## src/rtl/mem_port_arbiter_if.sv

```systemverilog
// Bus bundle between the fetch/load-store requesters, the memory-port
// arbiter and main memory. The arbiter connects through the slave modport;
// the requesters and memory model connect through the master modport.
interface mem_port_arbiter_if #(
    parameter int ADDRESS_SIZE = 32,
    parameter int DATA_SIZE    = 32,
    parameter int ACCESS_SIZE  = 2
);
    // instruction-fetch requester (read-only)
    logic                    i_req;
    logic [ADDRESS_SIZE-1:0] i_addr;
    logic [ACCESS_SIZE-1:0]  i_acc_size;
    logic                    i_grant;
    logic                    i_ack;
    logic                    i_rvalid;
    logic [DATA_SIZE-1:0]    i_rdata;
    logic                    i_done;

    // load/store requester (read/write)
    logic                    d_req;
    logic [ADDRESS_SIZE-1:0] d_addr;
    logic [ACCESS_SIZE-1:0]  d_acc_size;
    logic                    d_wren;
    logic [DATA_SIZE-1:0]    d_wdata;
    logic                    d_grant;
    logic                    d_ack;
    logic                    d_rvalid;
    logic [DATA_SIZE-1:0]    d_rdata;
    logic                    d_done;

    // main memory port
    logic [ADDRESS_SIZE-1:0] mem_addr;
    logic [DATA_SIZE-1:0]    mem_d_in;
    logic [DATA_SIZE-1:0]    mem_d_out;
    logic [ACCESS_SIZE-1:0]  mem_acc_size;
    logic                    mem_wren;
    logic                    mem_enable;

    modport slave (
        input  i_req, i_addr, i_acc_size,
        output i_grant, i_ack, i_rvalid, i_rdata, i_done,
        input  d_req, d_addr, d_acc_size, d_wren, d_wdata,
        output d_grant, d_ack, d_rvalid, d_rdata, d_done,
        output mem_addr, mem_d_in, mem_acc_size, mem_wren, mem_enable,
        input  mem_d_out
    );

    modport master (
        output i_req, i_addr, i_acc_size,
        input  i_grant, i_ack, i_rvalid, i_rdata, i_done,
        output d_req, d_addr, d_acc_size, d_wren, d_wdata,
        input  d_grant, d_ack, d_rvalid, d_rdata, d_done,
        input  mem_addr, mem_d_in, mem_acc_size, mem_wren, mem_enable,
        output mem_d_out
    );
endinterface

```

## src/rtl/mem_port_arbiter.sv

```systemverilog
// Memory-port arbiter: shares one single-word memory port between the
// instruction-fetch side and the load/store side. Each granted burst of
// 1/4/8/16 words is played out as back-to-back single-word accesses.
//
// Build option: define ARB_ROUND_ROBIN_EN to alternate the winner on
// simultaneous requests; otherwise the data side always has priority.
//
// state | meaning
// IDLE  | no grant; sample requests, pick winner, latch burst
// XFER  | one memory beat per cycle for the granted side
// DONE  | one-cycle done pulse; grant released on exit
module mem_port_arbiter #(
    parameter int ADDRESS_SIZE = 32,
    parameter int DATA_SIZE    = 32,
    parameter int ACCESS_SIZE  = 2
) (
    input  logic clk,
    input  logic rst_n,
    mem_port_arbiter_if.slave bus
);

    localparam logic [1:0] ST_IDLE = 2'b00;
    localparam logic [1:0] ST_XFER = 2'b01;
    localparam logic [1:0] ST_DONE = 2'b10;

    logic [1:0]              r_state;
    logic [3:0]              r_beat;
    logic [3:0]              r_last_beat;
    logic                    r_wren;
    logic                    r_i_grant;
    logic                    r_d_grant;
    logic                    r_i_rvalid;
    logic                    r_d_rvalid;
    logic [DATA_SIZE-1:0]    r_i_rdata;
    logic [DATA_SIZE-1:0]    r_d_rdata;
    logic                    r_i_done;
    logic                    r_d_done;
    logic [ADDRESS_SIZE-1:0] r_mem_addr;
    logic                    r_mem_wren;
    logic                    r_mem_enable;

    logic                    w_any_req;
    logic                    w_pick_d;
    logic                    w_xfer;
    logic                    w_last;
    logic                    w_rd_beat;
    logic                    w_new_wren;
    logic [ADDRESS_SIZE-1:0] w_req_addr;
    logic [ACCESS_SIZE-1:0]  w_req_size;

    // burst length code to index of the final beat (N-1)
    function automatic logic [3:0] size_to_last(input logic [ACCESS_SIZE-1:0] code);
        logic [3:0] last;
        case (code)
            ACCESS_SIZE'(0): last = 4'd0;
            ACCESS_SIZE'(1): last = 4'd3;
            ACCESS_SIZE'(2): last = 4'd7;
            default:         last = 4'd15;
        endcase
        return last;
    endfunction

    assign w_any_req = bus.i_req | bus.d_req;

`ifdef ARB_ROUND_ROBIN_EN
    // 1 = data side won the most recent arbitration
    logic r_last_d;

    assign w_pick_d = bus.d_req & (~bus.i_req | ~r_last_d);

    // remember the last winner so a tie goes to the other side next time
    always_ff @(posedge clk) begin
        if (!rst_n) begin
            r_last_d <= 1'b0;
        end else if (r_state == ST_IDLE && w_any_req) begin
            r_last_d <= w_pick_d;
        end
    end
`else
    assign w_pick_d = bus.d_req;
`endif

    assign w_req_addr = w_pick_d ? bus.d_addr : bus.i_addr;
    assign w_req_size = w_pick_d ? bus.d_acc_size : bus.i_acc_size;
    assign w_new_wren = w_pick_d & bus.d_wren;

    assign w_xfer    = (r_state == ST_XFER);
    assign w_last    = (r_beat == r_last_beat);
    assign w_rd_beat = w_xfer & ~r_wren;

    // burst sequencer: arbitration, beat stepping and done generation
    always_ff @(posedge clk) begin
        if (!rst_n) begin
            r_state      <= ST_IDLE;
            r_beat       <= 4'd0;
            r_last_beat  <= 4'd0;
            r_wren       <= 1'b0;
            r_i_grant    <= 1'b0;
            r_d_grant    <= 1'b0;
            r_i_done     <= 1'b0;
            r_d_done     <= 1'b0;
            r_mem_addr   <= '0;
            r_mem_wren   <= 1'b0;
            r_mem_enable <= 1'b0;
        end else begin
            r_i_done <= 1'b0;
            r_d_done <= 1'b0;
            case (r_state)
                ST_IDLE: begin
                    if (w_any_req) begin
                        r_state      <= ST_XFER;
                        r_beat       <= 4'd0;
                        r_last_beat  <= size_to_last(w_req_size);
                        r_wren       <= w_new_wren;
                        r_i_grant    <= ~w_pick_d;
                        r_d_grant    <= w_pick_d;
                        r_mem_addr   <= w_req_addr & ~ADDRESS_SIZE'(3);
                        r_mem_wren   <= w_new_wren;
                        r_mem_enable <= 1'b1;
                    end
                end
                ST_XFER: begin
                    if (w_last) begin
                        r_state      <= ST_DONE;
                        r_mem_wren   <= 1'b0;
                        r_mem_enable <= 1'b0;
                        r_i_done     <= r_i_grant;
                        r_d_done     <= r_d_grant;
                    end else begin
                        r_beat     <= r_beat + 4'd1;
                        r_mem_addr <= r_mem_addr + ADDRESS_SIZE'(4);
                    end
                end
                ST_DONE: begin
                    r_state   <= ST_IDLE;
                    r_i_grant <= 1'b0;
                    r_d_grant <= 1'b0;
                end
                default: begin
                    r_state   <= ST_IDLE;
                    r_i_grant <= 1'b0;
                    r_d_grant <= 1'b0;
                end
            endcase
        end
    end

    // read return: capture memory data for the beat presented this cycle
    always_ff @(posedge clk) begin
        if (!rst_n) begin
            r_i_rvalid <= 1'b0;
            r_d_rvalid <= 1'b0;
            r_i_rdata  <= '0;
            r_d_rdata  <= '0;
        end else begin
            r_i_rvalid <= w_rd_beat & r_i_grant;
            r_d_rvalid <= w_rd_beat & r_d_grant;
            if (w_rd_beat && r_i_grant) begin
                r_i_rdata <= bus.mem_d_out;
            end
            if (w_rd_beat && r_d_grant) begin
                r_d_rdata <= bus.mem_d_out;
            end
        end
    end

    // ack and write data follow the beat combinationally so the requester
    // can present the next word on the cycle after each ack
    assign bus.i_ack    = w_xfer & r_i_grant;
    assign bus.d_ack    = w_xfer & r_d_grant;
    assign bus.mem_d_in = (w_xfer && r_d_grant && r_wren) ? bus.d_wdata : '0;

    assign bus.i_grant  = r_i_grant;
    assign bus.i_rvalid = r_i_rvalid;
    assign bus.i_rdata  = r_i_rdata;
    assign bus.i_done   = r_i_done;

    assign bus.d_grant  = r_d_grant;
    assign bus.d_rvalid = r_d_rvalid;
    assign bus.d_rdata  = r_d_rdata;
    assign bus.d_done   = r_d_done;

    assign bus.mem_addr     = r_mem_addr;
    assign bus.mem_wren     = r_mem_wren;
    assign bus.mem_enable   = r_mem_enable;
    assign bus.mem_acc_size = '0;

endmodule

```

## src/flat_wrapper.sv

```systemverilog
// flat-port wrapper written by rule: the top's interface ports become plain ports
module mem_port_arbiter_flat 
#(
    parameter int ADDRESS_SIZE = 32,
    parameter int DATA_SIZE    = 32,
    parameter int ACCESS_SIZE  = 2
)
  (clk, rst_n, bus_i_req, bus_i_addr, bus_i_acc_size, bus_i_grant, bus_i_ack, bus_i_rvalid, bus_i_rdata, bus_i_done, bus_d_req, bus_d_addr, bus_d_acc_size, bus_d_wren, bus_d_wdata, bus_d_grant, bus_d_ack, bus_d_rvalid, bus_d_rdata, bus_d_done, bus_mem_addr, bus_mem_d_in, bus_mem_acc_size, bus_mem_wren, bus_mem_enable, bus_mem_d_out);
  mem_port_arbiter_if #(.ADDRESS_SIZE(ADDRESS_SIZE), .DATA_SIZE(DATA_SIZE), .ACCESS_SIZE(ACCESS_SIZE)) bus_i ();
  input  logic clk;
  input  logic rst_n;
  input wire logic [$bits(bus_i.i_req)-1:0] bus_i_req;
  input wire logic [$bits(bus_i.i_addr)-1:0] bus_i_addr;
  input wire logic [$bits(bus_i.i_acc_size)-1:0] bus_i_acc_size;
  output wire logic [$bits(bus_i.i_grant)-1:0] bus_i_grant;
  output wire logic [$bits(bus_i.i_ack)-1:0] bus_i_ack;
  output wire logic [$bits(bus_i.i_rvalid)-1:0] bus_i_rvalid;
  output wire logic [$bits(bus_i.i_rdata)-1:0] bus_i_rdata;
  output wire logic [$bits(bus_i.i_done)-1:0] bus_i_done;
  input wire logic [$bits(bus_i.d_req)-1:0] bus_d_req;
  input wire logic [$bits(bus_i.d_addr)-1:0] bus_d_addr;
  input wire logic [$bits(bus_i.d_acc_size)-1:0] bus_d_acc_size;
  input wire logic [$bits(bus_i.d_wren)-1:0] bus_d_wren;
  input wire logic [$bits(bus_i.d_wdata)-1:0] bus_d_wdata;
  output wire logic [$bits(bus_i.d_grant)-1:0] bus_d_grant;
  output wire logic [$bits(bus_i.d_ack)-1:0] bus_d_ack;
  output wire logic [$bits(bus_i.d_rvalid)-1:0] bus_d_rvalid;
  output wire logic [$bits(bus_i.d_rdata)-1:0] bus_d_rdata;
  output wire logic [$bits(bus_i.d_done)-1:0] bus_d_done;
  output wire logic [$bits(bus_i.mem_addr)-1:0] bus_mem_addr;
  output wire logic [$bits(bus_i.mem_d_in)-1:0] bus_mem_d_in;
  output wire logic [$bits(bus_i.mem_acc_size)-1:0] bus_mem_acc_size;
  output wire logic [$bits(bus_i.mem_wren)-1:0] bus_mem_wren;
  output wire logic [$bits(bus_i.mem_enable)-1:0] bus_mem_enable;
  input wire logic [$bits(bus_i.mem_d_out)-1:0] bus_mem_d_out;
  assign bus_i.i_req = bus_i_req;
  assign bus_i.i_addr = bus_i_addr;
  assign bus_i.i_acc_size = bus_i_acc_size;
  assign bus_i_grant = bus_i.i_grant;
  assign bus_i_ack = bus_i.i_ack;
  assign bus_i_rvalid = bus_i.i_rvalid;
  assign bus_i_rdata = bus_i.i_rdata;
  assign bus_i_done = bus_i.i_done;
  assign bus_i.d_req = bus_d_req;
  assign bus_i.d_addr = bus_d_addr;
  assign bus_i.d_acc_size = bus_d_acc_size;
  assign bus_i.d_wren = bus_d_wren;
  assign bus_i.d_wdata = bus_d_wdata;
  assign bus_d_grant = bus_i.d_grant;
  assign bus_d_ack = bus_i.d_ack;
  assign bus_d_rvalid = bus_i.d_rvalid;
  assign bus_d_rdata = bus_i.d_rdata;
  assign bus_d_done = bus_i.d_done;
  assign bus_mem_addr = bus_i.mem_addr;
  assign bus_mem_d_in = bus_i.mem_d_in;
  assign bus_mem_acc_size = bus_i.mem_acc_size;
  assign bus_mem_wren = bus_i.mem_wren;
  assign bus_mem_enable = bus_i.mem_enable;
  assign bus_i.mem_d_out = bus_mem_d_out;
  mem_port_arbiter #(.ADDRESS_SIZE(ADDRESS_SIZE), .DATA_SIZE(DATA_SIZE), .ACCESS_SIZE(ACCESS_SIZE)) u_core (.clk(clk), .rst_n(rst_n), .bus(bus_i));
endmodule
```

## config.mk

```make
export PLATFORM = asap7
export DESIGN_NAME = mem_port_arbiter_flat
export DESIGN_NICKNAME = d
export VERILOG_FILES = /design/src/rtl/mem_port_arbiter_if.sv /design/src/rtl/mem_port_arbiter.sv /design/src/flat_wrapper.sv
export SDC_FILE = /design/constraint.sdc
export NUM_CORES = 1
export LEC_CHECK = 0
export BUFFER_PORTS_ARGS = -buffer_cell BUFx2_ASAP7_75t_R
export CAP_MARGIN = 20
export CORE_MARGIN = 1
export CORE_UTILIZATION = 55
export CORNER = BC
export DETAILED_ROUTE_END_ITERATION = 8
export PLACE_DENSITY = 0.86
export SKIP_LAST_GASP = 1
export SYNTH_ARGS = -nofsm -noshare
export SYNTH_HDL_FRONTEND = slang
export SYNTH_SLANG_ARGS = --single-unit
```

## constraint.sdc

```tcl
# times in ps, capacitances in fF
create_clock -name clk -period 580 [get_ports clk]
set_input_delay 87 -clock clk [delete_from_list [all_inputs] [get_ports clk]]
set_output_delay 87 -clock clk [all_outputs]
set_load 0.5 [all_outputs]
```

# Word level (Yosys, flattened, before mapping)
# Cells that the tools add are included.
# totals
reg_bits	115
latchBits	0
mem_bits_rw	0
mem_bits_ro	0
in_bits	137
out_inout_bits	140
elab_cells	69
n_memories	0
# op_classes
addsub	2
multipliers	0
n_div	0
magnitude_cmp	0
n_eq_ne	7
n_shift	0
mux	22
bitwise	10
reduce_logical	13
# ops
operator	count
$mux W32	4
$pmux W32 S2	1
$add A32 B3 Y32 const B	1
$pmux W4 S3	1
$reduce_and A3 Y1	3
$mux W4	2
$pmux W1 S2	4
$pmux W4 S2	1
$and A1 B1 Y1	6
$mux W2	3
$reduce_and A2 Y1	3
$mux W1	5
$add A4 B1 Y4 const B	1
$eq A2 B1 Y1 const B	2
$eq A4 B4 Y1	1
$logic_and A1 B1 Y1	4
$logic_not A2 Y1	2
$ne A2 B2 Y1 const B	2
$pmux W2 S2	1
$not A1 Y1	3
$eq A2 B2 Y1 const B	1
$ne A2 B1 Y1 const B	1
$reduce_bool A2 Y1	1
$or A1 B1 Y1	1

# Longest topological paths before layout
# Gate-level depths: netlist (run 1).
# depth
word_depth	4
depth_mapped	7
ltp_nobuf	5

# Least setup slack after synthesis (run 1)
# Ideal clock, no wire load.
# synth_timing
path_kind	flip-flop to output port
from	register u_core.r_state[0]
to	output port bus_mem_d_in[10]
t_arrival_ps	156.7
setup_slack_ps	336.3
path_stages_with_launch	6
path_buffers	2
cell_sequence	DFFHQNx1 INVx1 AND3x1 BUFx2 BUFx2 AND3x1
# synth_via
elab_chain_cells	4
# synth_lines
element	line_no	text
from (decl)	mem_port_arbiter.sv:26	logic [1:0] r_state;
from (signal assigned)	mem_port_arbiter.sv:94	r_state <= ST_IDLE;
from (signal assigned)	mem_port_arbiter.sv:111	r_state <= ST_XFER;
from (signal assigned)	mem_port_arbiter.sv:124	r_state <= ST_DONE;
$eq A2 B1 Y1	mem_port_arbiter.sv:87	assign w_xfer = (r_state == ST_XFER);
$logic_and A1 B1 Y1 (2 in series)	mem_port_arbiter.sv:171	assign bus.mem_d_in = (w_xfer && r_d_grant && r_wren) ? bus.d_wdata : '0;
$mux W32	mem_port_arbiter.sv:171	
to (decl)	flat_wrapper.sv:31	output wire logic [$bits(bus_i.mem_d_in)-1:0] bus_mem_d_in;
# No other way between the ends.

# Worst setup path after layout (run 1)
# layout_timing
from	register u_core.r_state[0]
to	output port bus_mem_d_in[21]
# Same word-level chain as after synthesis.

==> metrics.yaml, run 1 <==
timing:
  setup_viol: 0
  tns_ps: 0
  whs_ps: 37.2
  worst_pin_slew_ps: 222
  post-route-period-util_pct: 62.1
  maxSlewViolCount: 0
  hold_viol: 0
  fin_crit_ps: 360
  setup_ws_ps: 220
  rsz0062_at_grt: "false"
  fin_skew_ps: 3.60
  slew-limit-headroom_pct: 30.5
  fmax_mhz: 2780
logic_synthesis:
  synthesis.area_sq_um: 89.3
  ys_types: 35
  ys_ff_latch: 112
  yosysTopAreaCell: "DFFHQNx1"
  synth_warnings: 1
  synthTopCellsByArea: "DFFHQNx1, OA211x2, AO21x1"
  synth.avg_cell_area_sq_um: 0.119
  synth_top_area_share_pct: 36.6
  ys_async_sr_fraction_pct: 0
  synth_cells: 751
  ys.flop_type: "DFFHQNx1"
  seq_area_frac_synth_pct: 36.6
finish:
  regArea_sq_um: 32.7
  syn2layout_area_growth_pct: 21.8
  layout_commonest_cell: "BUFx2"
  fill_cells: 809
  multiInputGateArea_sq_um: 45.6
  antenna_cells: 0
  layout_common_cells: "BUFx2, INVx1, DFFHQNx1"
  drive_gt1_share_pct: 44.5
  final_cell_area_sq_um: 109
  nets: 1104
clock_network:
  h-tree-depth: 3
  post_cts_resized: 0
  cts_num_sinks: 112
  clock_latency_ps: 51
  postCtsSetupBuffers: 0
  cts_root_buf: "BUFx4"
  clock_path_buffers: 2
  cts_tree: "built"
  cts_buffers: 9
  postCtsHoldBufs: 0
  clkTransAtPathRegs_ps: 24
global_route:
  grt_pass1_vias: 7038
  grt_max_degree: 98
  grt_usage_pct: 12.2
  grt.overflow.total: 0
  grt_pass1_wl_um: 3430
worst_hold_path:
  min-delay-path-class: "flop to flop"
  hold_start: "u_core.bus.i_grant"
power_and_ir_drop:
  peakVddDrop_mv: 1.98
  p_per_area_mw_per_mm2: 7080
  p_leak_nw: 67.9
  p_total_mw: 0.770
detailed_routing:
  postRouteAntennaNets: 0
  wl_per_cell_um: 2.12
  vias: 8030
  dr.pass1.iters: 4
  drc_errors: 0
  first_iter_violations: 260
  vias_per_cell: 7.55
  routed_wl_um: 2250
floorplan:
  ios: 277
  rows: 46
  die_area_sq_um: 217
  initial_core_util_pct: 56.7
  die_h_um: 14.7
  die_w_um: 14.7
  core-area_sq_um: 158
worst_setup_path:
  crit_slowest_cell: "AND3x1"
  r2r_start: "u_core.r_state[0]"
  crit_arrival_ps: 273
  path_cells: "INVx1 > AND3x1 > AND3x1 > BUFx2"
  r2r_slack_ps: 239
  worst-path-buf-inv: 2
  crit_top_cell: "AND3x1"
  end_kind: "primary output"
  critical_path.max_stage_delay_ps: 92
  crit_type: "flop to primary output"
  worstSetupStartpointType: "flop"
  worstSetupStartpoint: "u_core.r_state[0]"
  worstPathMaxFanout: 37
  worst_ep_required_time_ps: 493
  cp_top_family: "simple AND/OR/NAND/NOR gates"
place:
  pre_cts_slack_ps: 217
  dpl_cell_area_sq_um: 107
  dp_hpwl_um: 1630
  numPortBuffers: 268
  gp_congestion: 0.590
run_status:
  outcome: "completed"
run:
  drv_cap: 0
[final cells by class]
cell class,instances,share of cell area (%)
flip-flops and latches,112,30.0
tie cells,4,0.161
clock buffers,11,1.31
inverters,132,5.31
multi-input cells,437,41.9
clock inverters,5,0.590
well taps,92,2.47
repair buffers,271,18.2
[power by group]
group	switching [mW]	total [mW]	leakage, nW	internal [mW]
sequential	0.0281	0.364	18.3	0.336
clock	0.103	0.171	1.51	0.0686
combinational	0.112	0.235	48.1	0.122
total	0.243	0.770	67.9	0.527
[stage by stage]
stage / utilization (%) / cells
after floorplan: - / 754
after global placement: 67.7 / 1048
after detailed placement: 67.7 / 1048
after CTS: 69.0 / 1064
after global routing: 69.0 / 1064
final: 69.0 / 1064
[final timing paths]
| kind | end | cells after the start |
|---|---|---|
| setup / recovery | bus_mem_d_in[21] | 4 |
| hold reg to reg | u_core.bus.i_done | 1 |
| setup reg to reg | u_core.bus.d_rdata[20] | 4 |
| hold / removal | u_core.bus.i_done | 1 |
[cell families after synthesis]
group           count (synthesis)  share of synthesized area, %
compound gates                267                          33.3
simple gates                  168                          17.4
other cells                     1                        0.0490
xor+xnor                        2                         0.359
buf+inv                       201                          12.3
flops                         112                          36.6
[Yosys cell counts (2+ instances only)]
library cell / n
AND2x2: 25
NAND2x1: 42
OR5x1: 2
AO21x1: 103
AND3x1: 41
AO221x1: 6
AO31x2: 2
OA22x2: 2
AND4x1: 5
OAI22x1: 2
NOR3x1: 3
AOI21x1: 4
AO33x2: 2
NOR2x1: 10
AOI211x1: 2
OA21x2: 12
OR2x2: 5
AO32x1: 19
OR3x4: 2
DFFHQNx1: 112
OR3x1: 14
OR4x2: 3
BUFx6f: 3
AO22x1: 4
AOI221x1: 12
OAI21x1: 7
OA211x2: 90
INVx1: 132
OR4x1: 14
BUFx2: 66
[registers in the layout, indices dropped and copies added (netlist names)]
| register | flops |
|---|---|
| u_core.r_beat | 4 |
| u_core.bus.i_rdata | 32 |
| u_core.bus.mem_addr | 30 |
| u_core.bus.mem_enable | 1 |
| u_core.bus.mem_wren | 1 |
| u_core.bus.i_rvalid | 1 |
| u_core.bus.d_rdata | 32 |
| u_core.bus.d_grant | 1 |
| u_core.r_last_beat | 3 |
| u_core.r_state | 2 |
| u_core.bus.i_done | 1 |
| u_core.r_wren | 1 |
| u_core.bus.d_rvalid | 1 |
| u_core.bus.i_grant | 1 |
| u_core.bus.d_done | 1 |
[metal layers]
layer	global-route usage [%]	routed length, um	vias to the layer above
M7	0	0	-
M5	4.92	128	0
M4	4.22	313	158
M2	28.3	801	4132
M3	22.6	1010	697
M6	0	0	0
M1	-	-	3043
(Power assumes the default switching activity.)
==> run 2: changes to the inputs <==
CORE_UTILIZATION = 46   (was 55)
PLACE_DENSITY = 0.77   (was 0.86)
clock period = 330 ps   (was 580 ps; I/O delays follow)
==> run 2 against run 1 <==
  * Register-to-register slack got worse by 150 ps
  * Wire length rose by 3.5%
  * Clock skew rose by 0.47 ps
  * Combinational power rose by 77%
  * Critical path type unchanged
  * Core utilization fell by 11 points
  * Highest routed layer unchanged
  * Final area rose by 1.3%
  * Non-clock buffer count rose by 9
  * Critical path depth rose by 1
==> metrics.yaml, run 2 (synthesized netlist as in run 1, its figures left out) <==
place:
  gp_congestion: 0.579
  numPortBuffers: 268
  dpl_cell_area_sq_um: 108
  pre_cts_slack_ps: 76.3
  dp_hpwl_um: 1690
floorplan:
  die_w_um: 15.9
  die_area_sq_um: 254
  die_h_um: 15.9
  core-area_sq_um: 191
  rows: 51
  initial_core_util_pct: 46.7
  ios: 277
worst_setup_path:
  crit_type: "flop to primary output"
  reg2regPathDepth: 4
  crit_arrival_ps: 234
  end_kind: "primary output"
  worstPathMaxFanout: 67
  worstSetupStartpointType: "flop"
  worst_ep_required_time_ps: 281
clock_network:
  cts_buffers: 9
  cts_tree: "built"
  postCtsSetupBuffers: 0
  clock_path_buffers: 2
  postCtsHoldBufs: 0
  h-tree-depth: 3
  clkTransAtPathRegs_ps: 24
  post_cts_resized: 0
  cts_root_buf: "BUFx4"
  cts_num_sinks: 112
  clock_latency_ps: 52
timing:
  rsz0062_at_grt: "false"
  hold_viol: 0
  tns_ps: 0
  maxSlewViolCount: 0
  slew-limit-headroom_pct: 47.2
  fmax_mhz: 3530
  fin_skew_ps: 4.07
  setup_viol: 0
  setup_ws_ps: 46.8
  post-route-period-util_pct: 85.8
  worst_pin_slew_ps: 169
  fin_crit_ps: 283
detailed_routing:
  postRouteAntennaNets: 0
  routed_wl_um: 2330
  vias: 7795
  dr.pass1.iters: 5
  vias_per_cell: 7.20
  first_iter_violations: 179
  drc_errors: 0
  wl_per_cell_um: 2.15
power_and_ir_drop:
  clock_power_share_pct: 23.8
  peakVddDrop_mv: 3.70
  pwr-share-comb_pct: 30.1
  p_per_area_mw_per_mm2: 12600
  p_int_mw: 0.955
  sw_frac_of_total_pct: 31.2
  p_leak_nw: 69.1
  p_seq_share_pct: 46.2
  p_switching_mw: 0.432
worst_hold_path:
  hold_path_depth: 2
  min-delay-path-class: "input port to flop"
finish:
  nets: 1113
  antenna_cells: 0
  layout_commonest_cell: "BUFx2"
  drive_gt1_share_pct: 45.1
  final_cell_area_sq_um: 110
  syn2layout_area_growth_pct: 23.3
  layout_common_cells: "BUFx2, INVx1, DFFHQNx1"
global_route:
  grt_max_degree: 97
  grt_pass1_vias: 7324
  grt_usage_pct: 10.9
  grt.overflow.total: 0
  grt_pass1_wl_um: 3550
run_status:
  outcome: "completed"
run:
  drv_cap: 0
[run 2: power by group through the flow]
stage / registers, mW / logic (mW) / clock network (mW)
floorplan: 0.650 / 0.314 / 0
global placement: 0.660 / 0.414 / 0
detailed placement: 0.660 / 0.417 / 0
CTS: 0.640 / 0.418 / 0.331
global route: 0.644 / 0.438 / 0.344
finish: 0.640 / 0.417 / 0.330
[run 2: cell type report]
class                      instances  area [sq um]
fill                            1090          80.9
inverter                         132          5.77
tap                              102          2.97
tie                                4         0.175
multi-input combinational        437          45.6
sequential                       112          32.7
clock inverter                     3         0.539
clock buffer                      13          1.78
timing repair buffer             280          20.6
[run 2: final timing paths]
kind                      start                     end  slack (ps)
max reg2reg   u_core.r_state[1]  u_core.bus.mem_addr[7]          84
min reg2reg  u_core.bus.i_grant       u_core.bus.i_done          37
min                  bus_d_wren           u_core.r_wren          10
max           u_core.r_state[0]        bus_mem_d_in[23]          47
[run 2: critical path, cell delays in order (launching register included)]
cell,delay [ps]
DFFHQNx1,51
INVx1,24
AND3x1,23
BUFx6f,24
AND3x1,24
BUFx2,14
[run 2: layer usage]
metal	vias to the layer above	wire length, um	global-route usage (%)
M1	3061	-	-
M2	3983	855	24.7
M3	593	1020	20.0
M4	158	323	4.62
M5	0	135	4.19
M6	0	0	0
M7	-	0	0
[run 2: through the flow]
| stage | cells | utilization (%) | hold slack (ps) | power (mW) |
|---|---|---|---|---|
| floorplan | 754 | - | 35.8 | 0.964 |
| global placement | 1067 | 56.4 | 36.6 | 1.07 |
| detailed placement | 1067 | 56.4 | 36.6 | 1.08 |
| CTS | 1083 | 57.6 | 7.59 | 1.39 |
| global route | 1083 | 57.6 | 7.19 | 1.43 |
| finish | 1083 | 57.6 | 9.73 | 1.39 |
==> run 3: changes to the inputs <==
REMOVE_ABC_BUFFERS = 1   (was unset)
==> run 3 against run 2 <==
  * Die area is the same
  * Setup slack got worse by 12 ps
  * Clock power decreased by 11%
  * Count of clock-buffer cells in the layout is 3 lower
  * Sequential cell count did not move
  * Non-clock buffer count is 2 higher
  * Clock skew up 0.092 ps
  * Sequential power hardly changed
  * First-iteration DRC count is 97% higher
  * Critical path type unchanged
  * Register-to-register slack worse by 3 ps
==> metrics.yaml, run 3 (synthesized netlist as in run 1, its figures left out) <==
worst_hold_path:
  hold_path_depth: 2
  min-delay-path-class: "input port to flop"
  hold_start: "bus_d_wren"
  hold_path_end: "u_core.r_wren"
worst_setup_path:
  worst_ep_required_time_ps: 281
  end_kind: "primary output"
  r2r_start: "u_core.r_state[0]"
  r2r_slack_ps: 81
  crit_type: "flop to primary output"
  crit_slowest_cell: "DFFHQNx1"
  worstPathMaxFanout: 67
  worst-path-buf-inv: 3
  path_cells: "INVx1 > AND3x1 > BUFx6f > AND3x1 > BUFx2"
  critical_path.max_stage_delay_ps: 51
  crit_top_cell: "AND3x1"
  crit_arrival_ps: 246
  cp_top_family: "buffers and inverters"
  r2r_end: "u_core.bus.d_rdata[10]"
  reg2regPathDepth: 6
  worstSetupStartpointType: "flop"
timing:
  rsz0062_at_grt: "false"
  hold_viol: 0
  fin_skew_ps: 4.17
  maxSlewViolCount: 0
  fin_crit_ps: 295
  post-route-period-util_pct: 89.5
  fmax_mhz: 3390
  whs_ps: 9.00
  worst_pin_slew_ps: 162
  setup_viol: 0
  tns_ps: 0
  slew-limit-headroom_pct: 49.3
global_route:
  grt_max_degree: 68
  grt_usage_pct: 10.8
  grt_pass1_vias: 7142
  grt_pass1_wl_um: 3540
  grt.overflow.total: 0
power_and_ir_drop:
  p_per_area_mw_per_mm2: 12300
  p_leak_nw: 68.9
  peakVddDrop_mv: 2.83
finish:
  fill_cells: 1037
  drive_gt1_share_pct: 45.2
  regArea_sq_um: 32.7
  multiInputGateArea_sq_um: 45.6
  layout_commonest_cell: "BUFx2"
  layout_common_cells: "BUFx2, INVx1, DFFHQNx1"
  antenna_cells: 0
  final_cells: 1085
  syn2layout_area_growth_pct: 23.3
  nets: 1115
detailed_routing:
  vias: 7830
  postRouteAntennaNets: 0
  routed_wl_um: 2320
  wl_per_cell_um: 2.13
  vias_per_cell: 7.22
  first_iter_violations: 352
  dr.pass1.iters: 4
  drc_errors: 0
floorplan:
  die_area_sq_um: 254
  initial_core_util_pct: 46.7
  die_w_um: 15.9
  core-area_sq_um: 191
  ios: 277
  rows: 51
  die_h_um: 15.9
place:
  gp_congestion: 0.577
  numPortBuffers: 268
  post-place-cells: 1069
  dp_hpwl_um: 1680
run_status:
  outcome: "completed"
clock_network:
  postCtsSetupBuffers: 0
  h-tree-depth: 3
  cts_num_sinks: 112
  post_cts_resized: 0
  cts_buffers: 9
  postCtsHoldBufs: 0
  cts_root_buf: "BUFx4"
  cts_tree: "built"
  clkTransAtPathRegs_ps: 26
  clock_path_buffers: 2
  clock_latency_ps: 51
run:
  drv_cap: 0
run 3: metrics by stage:
step / power [mW] / worst slack [ps] / area, sq um / util (%)
floorplan: 0.930 / -19.4 / 84.2 / -
global placement: 1.08 / 89.5 / 108 / 56.6
detailed placement: 1.08 / 89.3 / 108 / 56.6
CTS: 1.35 / 50.6 / 110 / 57.6
global route: 1.39 / 33.7 / 110 / 57.6
finish: 1.35 / 34.7 / 110 / 57.6
run 3: how the worst max path moves through the flow:
stage / to / start / cells after the start / slack, ps
floorplan: u_core.bus.d_rdata[0] / u_core.r_state[0] / 4 / -19
global placement: u_core.bus.mem_addr[27] / u_core.bus.mem_addr[2] / 5 / 90
detailed placement: u_core.bus.mem_addr[27] / u_core.bus.mem_addr[2] / 5 / 89
CTS: bus_mem_d_in[6] / u_core.r_state[0] / 5 / 51
global route: bus_mem_d_in[6] / u_core.r_state[0] / 5 / 34
finish: bus_mem_d_in[9] / u_core.r_state[0] / 5 / 35
run 3: power breakdown:
group	total (mW)	internal, mW	switching [mW]
Clock	0.293	0.102	0.190
Sequential	0.640	0.591	0.0491
Combinational	0.419	0.219	0.201
Total	1.35	0.912	0.440
run 3: area by class of cell:
class	instances	area share (%)
Tap cell	102	2.70
Sequential cell	112	29.7
Inverter	132	5.24
Tie cell	4	0.159
Multi-Input combinational cell	437	41.4
Timing Repair Buffer	282	19.0
Clock inverter	6	0.755
Clock buffer	10	1.05
run 3: metal layers:
layer | GRT usage [%] | routed length, um | vias up
M6 | 0 | 0 | 0
M3 | 19.4 | 1010 | 586
M7 | 0 | 0 | -
M2 | 25.1 | 847 | 4033
M5 | 3.75 | 126 | 0
M4 | 4.86 | 334 | 146
M1 | - | - | 3065
